==> src/rtl/alu_mc.sv <==
// rtl/alu_mc.sv - multi-cycle ALU with NZCV flag register, iterative shifts and optional multiplier
//
// Purpose:
//   Datapath ALU that sits between the register file and write-back. Requests
//   are accepted over a valid/ready handshake. Single-cycle ops finish on the
//   accept edge. Shifts/rotates move one bit per cycle. The optional multiplier
//   does one shift-add step per cycle. Result and NZCV flags are registered and
//   only change on a completion edge or on reset.
//
// Optional feature macro:
//   ALU_MUL_EN - when defined, opcode 14 is an iterative WIDTH-step multiply.
//                When undefined, opcode 14 returns SrcA in one cycle and
//                writes no flags.
//
// Ports:
//   clk                   rising-edge clock
//   reset_n               asynchronous active-low reset
//   InValid / InReady     request handshake (InReady high only when idle)
//   ALUControl, SetFlags  opcode and flag-write enable, sampled at accept
//   SrcA, SrcB            operands, sampled at accept
//   OutValid / OutReady   result handshake (result held until taken)
//   ALUResult             registered result
//   N, Z, CO, OVF         persistent flag register outputs
module alu_mc #(
  parameter int WIDTH = 32
) (
  input  logic             clk,
  input  logic             reset_n,
  input  logic             InValid,
  output logic             InReady,
  input  logic [3:0]       ALUControl,
  input  logic             SetFlags,
  input  logic [WIDTH-1:0] SrcA,
  input  logic [WIDTH-1:0] SrcB,
  output logic             OutValid,
  input  logic             OutReady,
  output logic [WIDTH-1:0] ALUResult,
  output logic             N,
  output logic             Z,
  output logic             CO,
  output logic             OVF
);

  localparam int SW = $clog2(WIDTH);
  localparam int CW = SW + 1;  // counter must hold WIDTH for the multiply

  localparam logic [1:0] ST_IDLE = 2'd0;
  localparam logic [1:0] ST_EXEC = 2'd1;
  localparam logic [1:0] ST_DONE = 2'd2;

  localparam logic [3:0] OP_ADD   = 4'd0;
  localparam logic [3:0] OP_SUBAB = 4'd1;
  localparam logic [3:0] OP_SUBBA = 4'd2;
  localparam logic [3:0] OP_BIC   = 4'd3;
  localparam logic [3:0] OP_AND   = 4'd4;
  localparam logic [3:0] OP_OR    = 4'd5;
  localparam logic [3:0] OP_EXOR  = 4'd6;
  localparam logic [3:0] OP_EXNOR = 4'd7;
  localparam logic [3:0] OP_ADC   = 4'd8;
  localparam logic [3:0] OP_SBC   = 4'd9;
  localparam logic [3:0] OP_LSL   = 4'd10;
  localparam logic [3:0] OP_LSR   = 4'd11;
  localparam logic [3:0] OP_ASR   = 4'd12;
  localparam logic [3:0] OP_ROR   = 4'd13;
  localparam logic [3:0] OP_MUL   = 4'd14;
  localparam logic [3:0] OP_MOV   = 4'd15;

  logic [1:0]       state_q, state_d;
  logic [3:0]       op_q, op_d;
  logic             setf_q, setf_d;
  logic [WIDTH-1:0] work_q, work_d;   // shift operand, or multiplicand
  logic [CW-1:0]    cnt_q, cnt_d;
  logic [WIDTH-1:0] res_q, res_d;
  logic             n_q, n_d, z_q, z_d, c_q, c_d, v_q, v_d;
`ifdef ALU_MUL_EN
  logic [WIDTH-1:0] acc_q, acc_d;
  logic [WIDTH-1:0] mplr_q, mplr_d;
`endif

  // Accept-path arithmetic: every add/sub is x + y + cin at WIDTH+1 bits.
  logic [WIDTH-1:0] ax, ay;
  logic             acin;
  logic [WIDTH:0]   sum;
  logic             arith_v;

  always_comb begin
    ax   = SrcA;
    ay   = SrcB;
    acin = 1'b0;
    case (ALUControl)
      OP_SUBAB: begin ay = ~SrcB; acin = 1'b1; end
      OP_SUBBA: begin ax = SrcB; ay = ~SrcA; acin = 1'b1; end
      OP_ADC:   begin acin = c_q; end
      OP_SBC:   begin ay = ~SrcB; acin = c_q; end
      default:  ;
    endcase
  end

  assign sum     = {1'b0, ax} + {1'b0, ay} + {{WIDTH{1'b0}}, acin};
  assign arith_v = (ax[WIDTH-1] == ay[WIDTH-1]) && (sum[WIDTH-1] != ax[WIDTH-1]);

  logic [SW-1:0] amt;
  logic          is_shift;
  assign amt      = SrcB[SW-1:0];
  assign is_shift = (ALUControl == OP_LSL) || (ALUControl == OP_LSR) ||
                    (ALUControl == OP_ASR) || (ALUControl == OP_ROR);

  // Result and flag-write class for ops that complete on the accept edge.
  // Shifts only land here with amount 0, where the operand passes through.
  logic [WIDTH-1:0] one_res;
  logic             wr_nz, wr_cv;

  always_comb begin
    one_res = SrcA;
    wr_nz   = 1'b0;
    wr_cv   = 1'b0;
    case (ALUControl)
      OP_ADD, OP_SUBAB, OP_SUBBA, OP_ADC, OP_SBC: begin
        one_res = sum[WIDTH-1:0];
        wr_nz   = 1'b1;
        wr_cv   = 1'b1;
      end
      OP_BIC:   begin one_res = SrcA & ~SrcB;    wr_nz = 1'b1; end
      OP_AND:   begin one_res = SrcA & SrcB;     wr_nz = 1'b1; end
      OP_OR:    begin one_res = SrcA | SrcB;     wr_nz = 1'b1; end
      OP_EXOR:  begin one_res = SrcA ^ SrcB;     wr_nz = 1'b1; end
      OP_EXNOR: begin one_res = ~(SrcA ^ SrcB);  wr_nz = 1'b1; end
      OP_LSL, OP_LSR, OP_ASR, OP_ROR: begin one_res = SrcA; wr_nz = 1'b1; end
      OP_MUL:   begin one_res = SrcA; end
      OP_MOV:   begin one_res = SrcB; wr_nz = 1'b1; end
      default:  ;
    endcase
  end

  // One-bit shift step; step_out is the bit leaving the word this cycle.
  logic [WIDTH-1:0] step_val;
  logic             step_out;

  always_comb begin
    step_val = work_q;
    step_out = c_q;
    case (op_q)
      OP_LSL: begin step_val = {work_q[WIDTH-2:0], 1'b0};          step_out = work_q[WIDTH-1]; end
      OP_LSR: begin step_val = {1'b0, work_q[WIDTH-1:1]};          step_out = work_q[0]; end
      OP_ASR: begin step_val = {work_q[WIDTH-1], work_q[WIDTH-1:1]}; step_out = work_q[0]; end
      OP_ROR: begin step_val = {work_q[0], work_q[WIDTH-1:1]};     step_out = work_q[0]; end
      default: ;
    endcase
  end

  always_comb begin
    state_d = state_q;
    op_d    = op_q;
    setf_d  = setf_q;
    work_d  = work_q;
    cnt_d   = cnt_q;
    res_d   = res_q;
    n_d     = n_q;
    z_d     = z_q;
    c_d     = c_q;
    v_d     = v_q;
`ifdef ALU_MUL_EN
    acc_d   = acc_q;
    mplr_d  = mplr_q;
`endif
    case (state_q)
      ST_IDLE: begin
        if (InValid) begin
          op_d   = ALUControl;
          setf_d = SetFlags;
          work_d = SrcA;
          cnt_d  = CW'(amt);
          if (is_shift && (amt != '0)) begin
            state_d = ST_EXEC;
          end
`ifdef ALU_MUL_EN
          else if (ALUControl == OP_MUL) begin
            acc_d   = '0;
            mplr_d  = SrcB;
            cnt_d   = CW'(WIDTH);
            state_d = ST_EXEC;
          end
`endif
          else begin
            res_d   = one_res;
            state_d = ST_DONE;
            if (SetFlags && wr_nz) begin
              n_d = one_res[WIDTH-1];
              z_d = (one_res == '0);
            end
            if (SetFlags && wr_cv) begin
              c_d = sum[WIDTH];
              v_d = arith_v;
            end
          end
        end
      end
      ST_EXEC: begin
        cnt_d = cnt_q - CW'(1);
`ifdef ALU_MUL_EN
        if (op_q == OP_MUL) begin
          // LSB-first shift-add; only the low WIDTH bits are kept.
          acc_d  = acc_q + (mplr_q[0] ? work_q : '0);
          work_d = {work_q[WIDTH-2:0], 1'b0};
          mplr_d = {1'b0, mplr_q[WIDTH-1:1]};
          if (cnt_q == CW'(1)) begin
            res_d   = acc_d;
            state_d = ST_DONE;
            if (setf_q) begin
              n_d = acc_d[WIDTH-1];
              z_d = (acc_d == '0);
            end
          end
        end else
`endif
        begin
          work_d = step_val;
          if (cnt_q == CW'(1)) begin
            res_d   = step_val;
            state_d = ST_DONE;
            if (setf_q) begin
              n_d = step_val[WIDTH-1];
              z_d = (step_val == '0);
              c_d = step_out;
            end
          end
        end
      end
      ST_DONE: begin
        if (OutReady) state_d = ST_IDLE;
      end
      default: state_d = ST_IDLE;
    endcase
  end

  always_ff @(posedge clk or negedge reset_n) begin
    if (!reset_n) begin
      state_q <= ST_IDLE;
      op_q    <= '0;
      setf_q  <= 1'b0;
      work_q  <= '0;
      cnt_q   <= '0;
      res_q   <= '0;
      n_q     <= 1'b0;
      z_q     <= 1'b0;
      c_q     <= 1'b0;
      v_q     <= 1'b0;
`ifdef ALU_MUL_EN
      acc_q   <= '0;
      mplr_q  <= '0;
`endif
    end else begin
      state_q <= state_d;
      op_q    <= op_d;
      setf_q  <= setf_d;
      work_q  <= work_d;
      cnt_q   <= cnt_d;
      res_q   <= res_d;
      n_q     <= n_d;
      z_q     <= z_d;
      c_q     <= c_d;
      v_q     <= v_d;
`ifdef ALU_MUL_EN
      acc_q   <= acc_d;
      mplr_q  <= mplr_d;
`endif
    end
  end

  assign InReady   = (state_q == ST_IDLE);
  assign OutValid  = (state_q == ST_DONE);
  assign ALUResult = res_q;
  assign N         = n_q;
  assign Z         = z_q;
  assign CO        = c_q;
  assign OVF       = v_q;

endmodule

==> config.mk <==
export PLATFORM = ihp-sg13g2
export DESIGN_NAME = alu_mc
export DESIGN_NICKNAME = d
export VERILOG_FILES = /design/src/rtl/alu_mc.sv
export SDC_FILE = /design/constraint.sdc
export NUM_CORES = 1
export LEC_CHECK = 0
export ABC_CLOCK_PERIOD_IN_PS = 4200
export BUFFER_PORTS_ARGS = -buffer_cell sg13g2_buf_1
export CAP_MARGIN = 40
export CORE_AREA = 20 20 241 200
export DETAILED_ROUTE_END_ITERATION = 10
export DIE_AREA = 0 0 261 220
export GPL_ROUTABILITY_DRIVEN = 1
export PLACE_DENSITY = 0.9
export REMOVE_ABC_BUFFERS = 1
export SLEW_MARGIN = 15
export SYNTH_ARGS = -nofsm -noshare
export SYNTH_HDL_FRONTEND = slang
export SYNTH_SLANG_ARGS = --single-unit
==> constraint.sdc <==
create_clock -name clk -period 4.2 [get_ports clk]
set_input_delay 0.63 -clock clk [delete_from_list [all_inputs] [get_ports clk]]
set_output_delay 0.63 -clock clk [all_outputs]
set_load 0.02 [all_outputs]
* Word-level counts from Yosys, hierarchy flattened
Index checks and enable logic that the tools add are counted.
Cells by class: add/subtract/negate cells 3, equality and inequality tests 32, muxes and demuxes 39, bitwise logic cells 8, reductions and logical operators 27
Operator list (count):
- 32-bit case mux with 8 select lines | 1
- 32-bit case mux with 2 select lines | 3
- 32-bit 2-to-1 mux | 5
- 32-bit case mux with 4 select lines | 1
- 32-bit inverter | 3
- 32-bit AND | 2
- 32-bit logical NOT | 2
- 4-bit == test (second input constant) | 12
- 32-bit by 32-bit adder with 33-bit output | 1
- 33-bit by 1-bit adder with 33-bit output | 1
- 32-bit bitwise OR | 1
- 32-bit XOR | 1
- 1-bit 2-to-1 mux | 17
- 4-bit by 3-bit == test with 1-bit output (second input constant) | 4
- 15-bit OR reduction | 1
- 6-bit case mux with 2 select lines | 1
- 1-bit case mux with 2 select lines | 5
- 5-bit OR reduction | 2
- 4-bit by 2-bit == test with 1-bit output (second input constant) | 2
- 2-bit 2-to-1 mux | 4
- 2-bit inequality test (second input constant) | 4
- 4-bit AND reduction | 2
- 7-bit AND reduction | 1
- 6-bit by 1-bit == test with 1-bit output (second input constant) | 1
- other kinds (22) | 32
Word-level totals: flip-flop bits (word level) 81, bits of input ports 73, logic and storage cells 119

* Longest topological paths before layout
Gate-level depths: netlist of run 1.
word-level depth 11, gate-level depth with buffers 23, depth with buffers taken out 15

* Worst setup path after synthesis of run 1
No wires, ideal clock.
path type input port to flip-flop, start input port ALUControl[0], end register z_q (netlist: Z), data arrival time 3.033 ns, required time 4.072 ns, setup slack 1.039 ns, stages on the path 20, buffers on the path 5, cells stage by stage buf_16 o21ai_1 buf_4 nand3_1 buf_4 buf_16 a21o_1 a221oi_1 buf_1 nor3_1 nor4_1 mux2_1 nor4_1 nand4_1 nor4_2 nand4_1 nor4_2 nand4_1 or4_1 o21ai_1
Between the ends: word-level cells in the longest chain between the ends 11, elaborated cells between the ends (all ways) 42
RTL lines:
- from (decl) | line 31 | input logic [3:0] ALUControl,
- 4-bit by 1-bit == test with 1-bit output or 4-bit == test (tied branches) | line 90, 117
- 2-bit OR reduction (no line)
- 32-bit case mux with 2 select lines | line 90 | case (ALUControl)
- 32-bit by 32-bit adder with 33-bit output | line 99 | assign sum = {1'b0, ax} + {1'b0, ay} + {{WIDTH{1'b0}}, acin};
- 33-bit by 1-bit adder with 33-bit output | line 99
- 32-bit case mux with 8 select lines | line 117 | case (ALUControl)
- 32-bit logical NOT | line 189 | z_d = (one_res == '0);
- 1-bit 2-to-1 mux | line 187 | if (SetFlags && wr_nz) begin
- 1-bit 2-to-1 mux | line 173 | if (is_shift && (amt != '0)) begin
- 1-bit 2-to-1 mux | line 168 | if (InValid) begin
- 1-bit case mux with 2 select lines | line 166 | case (state_q)
- to (signal assigned) | line 260 | z_q <= z_d;
- to (decl) | line 74 | logic n_q, n_d, z_q, z_d, c_q, c_d, v_q, v_d;
Several ways; a longest one is shown, not always the timed one. The select of a mux whose other input is x is not followed. A chain may end at the register's enable or synchronous reset.

* Final worst setup path of run 1
start input port ALUControl[3], end register z_q (netlist: Z)
Same word-level chain as after synthesis.

==> summary.md, run 1 <==
| Metric | Value |
|---|---|
| Crit path largest cell delay | `0.40 ns` |
| DRT Metal2 WL | `~29000 um` |
| Vias in the first global route | `16212` |
| CP endpoint kind | `flop` |
| Grt ovf | `0` |
| Max-cap violation count | `0` |
| Place WS | `~0.067 ns` |
| Outcome | `finished with violations` |
| Hold depth | `2` |
| CTS max path bufs | `2` |
| Drt initial violations | `between 2000 and 2500` |
| Drt first pass iters | `6` |
| Worst Path Required | `4.37 ns` |
| Post-CTS Setup Bufs | `0` |
| Area after DPL | `approximately 25000 um2` |
| Finished Layout Cells | `2373` |
| Critical Path, Cell by Cell | `buf_1, o21ai_1, nand3_1, a21o_1, a221oi_1, or4_1, nand3_1, buf_1, nor2_2, o21ai_1, nor4_2, o21ai_1, a22oi_1, a21oi_1, or3_1, a221oi_1, o21ai_1` |
| Top cell type's share of synthesized area | `0.161` |
| Metal3 Wirelength | `31500 um` |
| H-tree Lvls | `4` |
| Worst skew pair latency | `0.30 ns` |
| Post-DP HPWL | `58700 um` |
| Final core utilization | `0.671` |
| Clk_skew | `0.00830 ns` |
| Largest area contributor in the netlist | `dfrbpq_1` |
| WL/cell | `30.8 um` |
| Post-synthesis cell area | `24600 um2` |
| Post-route ant nets | `0` |
| Worst slew pin tran | `0.547 ns` |
| Element type at the critical path start | `input port` |
| Final Hold Fails | `0` |
| Global-route wire length before repair | `approximately 110000 um` |
| Setup WS post-layout | `0.169 ns` |
| Ports | `between 100 and 150` |
| Final RePlAce weighted congestion | `0.599` |
| Placed cell count | `roughly 2300` |
| Nets | `about 2400` |
| Slowest-stage cell, CP | `nand3_1` |
| RSZ-0062 raised after global routing | `no` |
| Synth area leaders | `dfrbpq_1 (16%), o21ai_1 (12%), buf_1 (6.6%)` |
| # Taps | `0` |
| Clock sinks | `81` |
| Cell area after layout | `25800 um2` |
| CTS Hold Bufs | `0` |
| Number of fill cells | `1974` |
| WL Metal4 | `around 12000 um` |
| Crit share post-route | `0.960` |
| # diodes | `0` |
| Min-delay worst type | `flop to flop` |
| Lkg Pwr | `a little over 900 nW` |
| Max-slew violations | `0` |
| Chip width | `261 um` |
| Core ar. | `about 38000 um2` |
| Starting Density | `0.640` |
| Warnings from Yosys | `1` |
| Vias per cell | `7.72` |
| Failing checks | `fanout limit` |
| Fmax | `248 MHz` |
| Mapped Cells | `2230` |
| CTS tree | `built` |
| Post-CTS sizing | `0` |
| Worst IR Drop VDD | `just under 4 mV` |
| Total CTS buffers | `17` |
| Die span in y | `220 um` |
| Root buffer cell | `buf_8` |
| DRC errors left | `0` |
| Critical path class | `input port to flop` |
| Rel. slew slack | `0.782` |
| Synthesized area per cell | `11.0 um2` |
| Initial antenna violation count | `0` |
| PwrDens | `approximately 180 nW/um2` |
| Crit path time final | `4.03 ns` |
| Total track usage | `0.162` |
| Critical Path AT | `4.20 ns` |
| Layout overhead on the synthesized area | `4.87%` |
| Ratio of cells with drive above 1 in the final layout | `0.0177` |
| CTS clk-pin slew, worst paths | `0.03 ns` |
| Pwr Total | `0.00472 W` |
| Die ar. | `57400 um2` |
| Pin count of the biggest net entering global routing | `17` |
| Vias | `about 18000` |
| Commonest cells post-synth | `o21ai_1 (331), buf_1 (222), nand2_1 (198)` |
| Final wirelength | `73000 um` |
| Yosys reg bits | `roughly 80` |
| CP Max Fanout | `8` |
| Netlist cell types | `37` |
| Final setup fails | `0` |
| Most used cell, CP | `o21ai_1` |
| IO Port Bufs | `110` |
| Post-synthesis sequential area ratio | `0.161` |
| R2R cell count | `16` |
| Max-fanout violation count | `1` |
| Top-count cell post-synth | `o21ai_1` |
| Row count | `46` |
| Main flop type after synthesis | `dfrbpq_1` |
[flip-flops by register name, summed over array words and instances, names as in the netlist]
signal / flops
cnt_q: 6
ALUResult: 32
state_q: 2
N: 1
OVF: 1
setf_q: 1
Z: 1
CO: 1
work_q: 32
op_q: 4
[critical path, delay by kind of cell]
kind,cells,cell delay (ns)
AOI/OAI and AO/OA,9,1.85
and+or+nand+nor,6,1.38
buffers and inverters,2,0.33
[worst paths after layout]
check	startpoint	to	slack, ns
setup / recovery	ALUControl[3]	Z	0.17
hold / removal	ALUResult[13]	ALUResult[13]	0.29
setup reg to reg	CO	Z	0.99
hold reg to reg	ALUResult[13]	ALUResult[13]	0.29
max in group asynchronous	reset_n	ALUResult[1]	2.51
min in group asynchronous	reset_n	ALUResult[29]	0.60
[kinds of logic (layout without fill, tap and decap cells)]
kind of cell,count (synthesis),after routing,share of synthesized area
AOI/OAI and AO/OA,738,738,0.306
xor gates and xnor gates,106,106,0.0626
buffers and inverters,398,541,0.130
DFF,81,81,0.161
muxes,34,34,0.0251
and+or+nand+nor,873,873,0.315
[layout by cell type (no fill, tap or decap), types with 19 or more instances in the layout]
master / n
dfrbpq_1: 81
mux2_1: 34
xnor2_1: 88
a21oi_1: 163
nor2b_1: 44
nand2b_1: 84
o21ai_1: 331
or2_1: 27
a221oi_1: 84
inv_1: 111
nand2_1: 198
a22oi_1: 121
and2_1: 72
nor4_1: 29
nor3_1: 88
nor2_1: 151
a21o_1: 39
nand4_1: 27
nand3_1: 79
buf_1: 405
or3_1: 19
[report_power, final]
part           internal [W]  switching, W  total [W]
registers           0.00154      0.000203    0.00175
logic              0.000717       0.00140    0.00212
clock network      0.000581      0.000283   0.000864
[stage by stage]
stage                     setup TNS, ns  hold WS [ns]
after global routing                  0         0.295
after detailed placement              0         0.276
after CTS                             0         0.285
after global placement                0         0.273
final                                 0         0.285
after floorplan                   -1.91         0.270
[per-layer routing]
| metal | share of wire | GRT usage | up-vias |
|---|---|---|---|
| Metal4 | 0.16 | 0.0256 | 119 |
| Metal5 | 0.014 | 0.00274 | - |
| Metal2 | 0.39 | 0.392 | 8165 |
| Metal1 | - | - | 8141 |
| Metal3 | 0.43 | 0.246 | 1896 |
[cell type report]
cell class	instances	area (um2)	area share
clock inverters	15	81.6	0.00317
clock buffers	17	749	0.0291
multi-input cells	1751	17400	0.676
inverters	97	530	0.0206
repair buffers	412	3030	0.117
flip-flops and latches	81	3970	0.154
Power figures use the tool's default switching activity.
==> run 2, diff against run 1 <==
--- a/config.mk
+++ b/config.mk
@@ -5,12 +5,13 @@
 export SDC_FILE = /design/constraint.sdc
 export NUM_CORES = 1
 export LEC_CHECK = 0
+export ABC_AREA = 1
 export ABC_CLOCK_PERIOD_IN_PS = 4200
 export BUFFER_PORTS_ARGS = -buffer_cell sg13g2_buf_1
 export CAP_MARGIN = 40
-export CORE_AREA = 20 20 241 200
+export CORE_AREA = 20 20 195 163
 export DETAILED_ROUTE_END_ITERATION = 10
-export DIE_AREA = 0 0 261 220
+export DIE_AREA = 0 0 215 183
 export GPL_ROUTABILITY_DRIVEN = 1
 export PLACE_DENSITY = 0.9
 export REMOVE_ABC_BUFFERS = 1
==> run 2 against run 1 <==
  * Worst setup slack gained 0.14 ns
  * Register-to-register slack got worse by 0.05 ns
  * The flow still finishes with violations (fanout limit)
  * Highest routed layer unchanged
  * Utilization rose by 0.61 points
  * Cell area is 36% lower
  * Critical path depth rose by 23
  * Largest cell class unchanged
==> summary.md, run 2 <==
| Metric | Value |
|---|---|
| Total track usage | `0.129 (-0.0330)` |
| Commonest non-fill, non-tap cell in the layout | `buf_1` |
| Vias per cell | `6.59 (-15%)` |
| Netlist cell types | `33 (-11%)` |
| Ratio of cells with drive above 1 in the final layout | `0.0490 (+0.0313)` |
| Finished Layout Cells | `1531 (-35%)` |
| Worst skew pair latency | `0.30 ns (about the same)` |
| Chip width | `215 um (-18%)` |
| CTS clk-pin slew, worst paths | `0.03 ns (about the same)` |
| Initial antenna violation count | `0 (unchanged)` |
| Max-slew violations | `0 (unchanged)` |
| IO Port Bufs | `110 (unchanged)` |
| Main flop type after synthesis | `dfrbpq_1` |
| Max-fanout violation count | `1 (unchanged)` |
| Final setup fails | `0 (unchanged)` |
| Synthesized area per cell | `10.9 um2 (-0.91%)` |
| Clock sinks | `81 (unchanged)` |
| Drt first pass iters | `5 (-1)` |
| Post-synthesis cell area | `14700 um2 (-40%)` |
| CP Max Fanout | `8 (unchanged)` |
| Synth area leaders | `dfrbpq_1 (27%), o21ai_1 (11%), nand2_1 (11%)` |
| CP endpoint kind | `flop` |
| Outcome | `finished with violations` |
| Critical Path AT | `4.07 ns (-0.13 ns)` |
| Post-synthesis sequential area ratio | `0.270 (+0.109)` |
| Worst Path Required | `4.38 ns (about the same)` |
| Die ar. | `39300 um2 (-31%)` |
| Crit path time final | `3.89 ns (-0.139 ns)` |
| Root buffer cell | `buf_8` |
| Register area | `3970 um2 (unchanged)` |
| Vias in the first global route | `9287 (-43%)` |
| Starting Density | `0.602 (-0.0386)` |
| PwrDens | `259 nW/um2 (+41%)` |
| Lkg Pwr | `584 nW (-37%)` |
| Final wirelength | `38300 um (-47%)` |
| Min-delay worst type | `flop to flop` |
| Total CTS buffers | `17 (unchanged)` |
| Final RePlAce weighted congestion | `0.516 (-14%)` |
| CTS Hold Bufs | `0 (unchanged)` |
| Pin count of the biggest net entering global routing | `17 (unchanged)` |
| Row count | `37 (-20%)` |
| Vias | `10087 (-45%)` |
| Placed cell count | `1490 (-36%)` |
| Worst slew pin tran | `0.385 ns (-0.162 ns)` |
| CTS tree | `built` |
| Die span in y | `183 um (-17%)` |
| Max-cap violation count | `0 (unchanged)` |
| WL/cell | `25.0 um (-19%)` |
| Crit share post-route | `0.927 (-0.0330)` |
| Slowest-stage cell, CP | `nor4_1` |
| Largest area contributor in the netlist | `dfrbpq_1` |
| Fmax | `257 MHz (+3.6%)` |
| Commonest non-fill, non-tap cells in the layout | `buf_1 (220), nand2_1 (217), inv_1 (189), o21ai_1 (175), a21oi_1 (145)` |
| Pwr Total | `0.00429 W (-9.2%)` |
| Clk_skew | `0.00564 ns (-0.00266 ns)` |
| Top cell type's share of synthesized area | `0.270 (+0.109)` |
| Nets | `1591 (-35%)` |
| Most used cell, CP | `nand2_2` |
| Top-count cell post-synth | `nand2_1` |
| Number of fill cells | `1267 (-36%)` |
| Final Hold Fails | `0 (unchanged)` |
| Post-route ant nets | `0 (unchanged)` |
| Yosys reg bits | `81 (unchanged)` |
| CTS max path bufs | `2 (unchanged)` |
| Commonest cells post-synth | `nand2_1 (217), o21ai_1 (175), inv_1 (174)` |
| # Taps | `0 (unchanged)` |
| Core ar. | `24400 um2 (-36%)` |
| Element type at the critical path start | `input port` |
| Layout overhead on the synthesized area | `12.6%` |
| Ports | `111 (unchanged)` |
| Grt ovf | `0 (unchanged)` |
| Footprint of the multi-input gates | `9110 um2 (-48%)` |
| Rel. slew slack | `0.846 (+0.0648)` |
| Failing checks | `fanout limit` |
| Post-DP HPWL | `30700 um (-48%)` |
| Drt initial violations | `863 (-60%)` |
| Final core utilization | `0.677 (+0.00614)` |
| Critical path class | `input port to flop` |
| Worst IR Drop VDD | `9.10 mV (+130%)` |
| # diodes | `0 (unchanged)` |
| H-tree Lvls | `4 (unchanged)` |
| Mapped Cells | `1346 (-40%)` |
| DRC errors left | `0 (unchanged)` |
| Crit path largest cell delay | `0.17 ns (-0.23 ns)` |
| Global-route wire length before repair | `59600 um (-47%)` |
| Warnings from Yosys | `1 (unchanged)` |
## run 2: what timing repair did
action,CTS,global route
setup buffers,0,9
setup endpoints to repair,0,5
resized for setup,0,4
## run 2: worst paths after layout
| check | from | end | slack, ns | cells after the start |
|---|---|---|---|---|
| worst min register to register | ALUResult[10] | ALUResult[10] | 0.29 | 2 |
| worst min-delay path | ALUResult[10] | ALUResult[10] | 0.29 | 2 |
| worst max-delay path | ALUControl[2] | Z | 0.31 | 40 |
| worst max register to register | CO | Z | 0.94 | 37 |
| max in group asynchronous | reset_n | work_q[23] | 2.45 | 5 |
| min in group asynchronous | reset_n | ALUResult[3] | 0.71 | 1 |
## run 2: logic make-up after synthesis
family          after synthesis  share of synthesized area
flops                        81                      0.270
simple gates                571                      0.320
mux                           2                    0.00247
compound gates              435                      0.291
xor+xnor                      6                    0.00593
buf+inv                     251                      0.111
## run 2: cell type report
class	instances	share of cell area
multi-input combinational	1014	0.550
sequential	81	0.240
timing repair buffer	226	0.100
inverter	178	0.0598
clock buffer	17	0.0453
clock inverter	15	0.00493
## run 2: metrics by stage
step                      setup TNS, ns  hold slack, ns  worst slack, ns  cell area (um2)
after floorplan                  -0.661           0.259           -0.148            14100
after global placement                0           0.274            0.155            15600
after detailed placement        -0.0232           0.280          -0.0232            15600
after CTS                             0           0.289            0.280            16500
after global routing            -0.0584           0.298          -0.0584            16600
final                                 0           0.288            0.308            16600
## run 2: layer usage
metal   share of wire  wire length, um  vias to the layer above  track usage
Metal5         0.0016               61                        -            0
Metal4          0.089             3390                        9      0.00549
Metal3           0.46            17800                      652        0.217
Metal2           0.45            17100                     4463        0.302
Metal1              -                -                     4963            -
## run 2: worst max-delay path, delay by kind of cell
kind            cells  cell delay, ns
compound gates      3            0.27
simple gates       31            2.52
buf+inv             6            0.65
## run 2: power breakdown
part / total [W] / switching, W / internal (W)
registers: 0.00172 / 0.000152 / 0.00157
logic: 0.00171 / 0.00116 / 0.000550
clock network: 0.000865 / 0.000284 / 0.000581
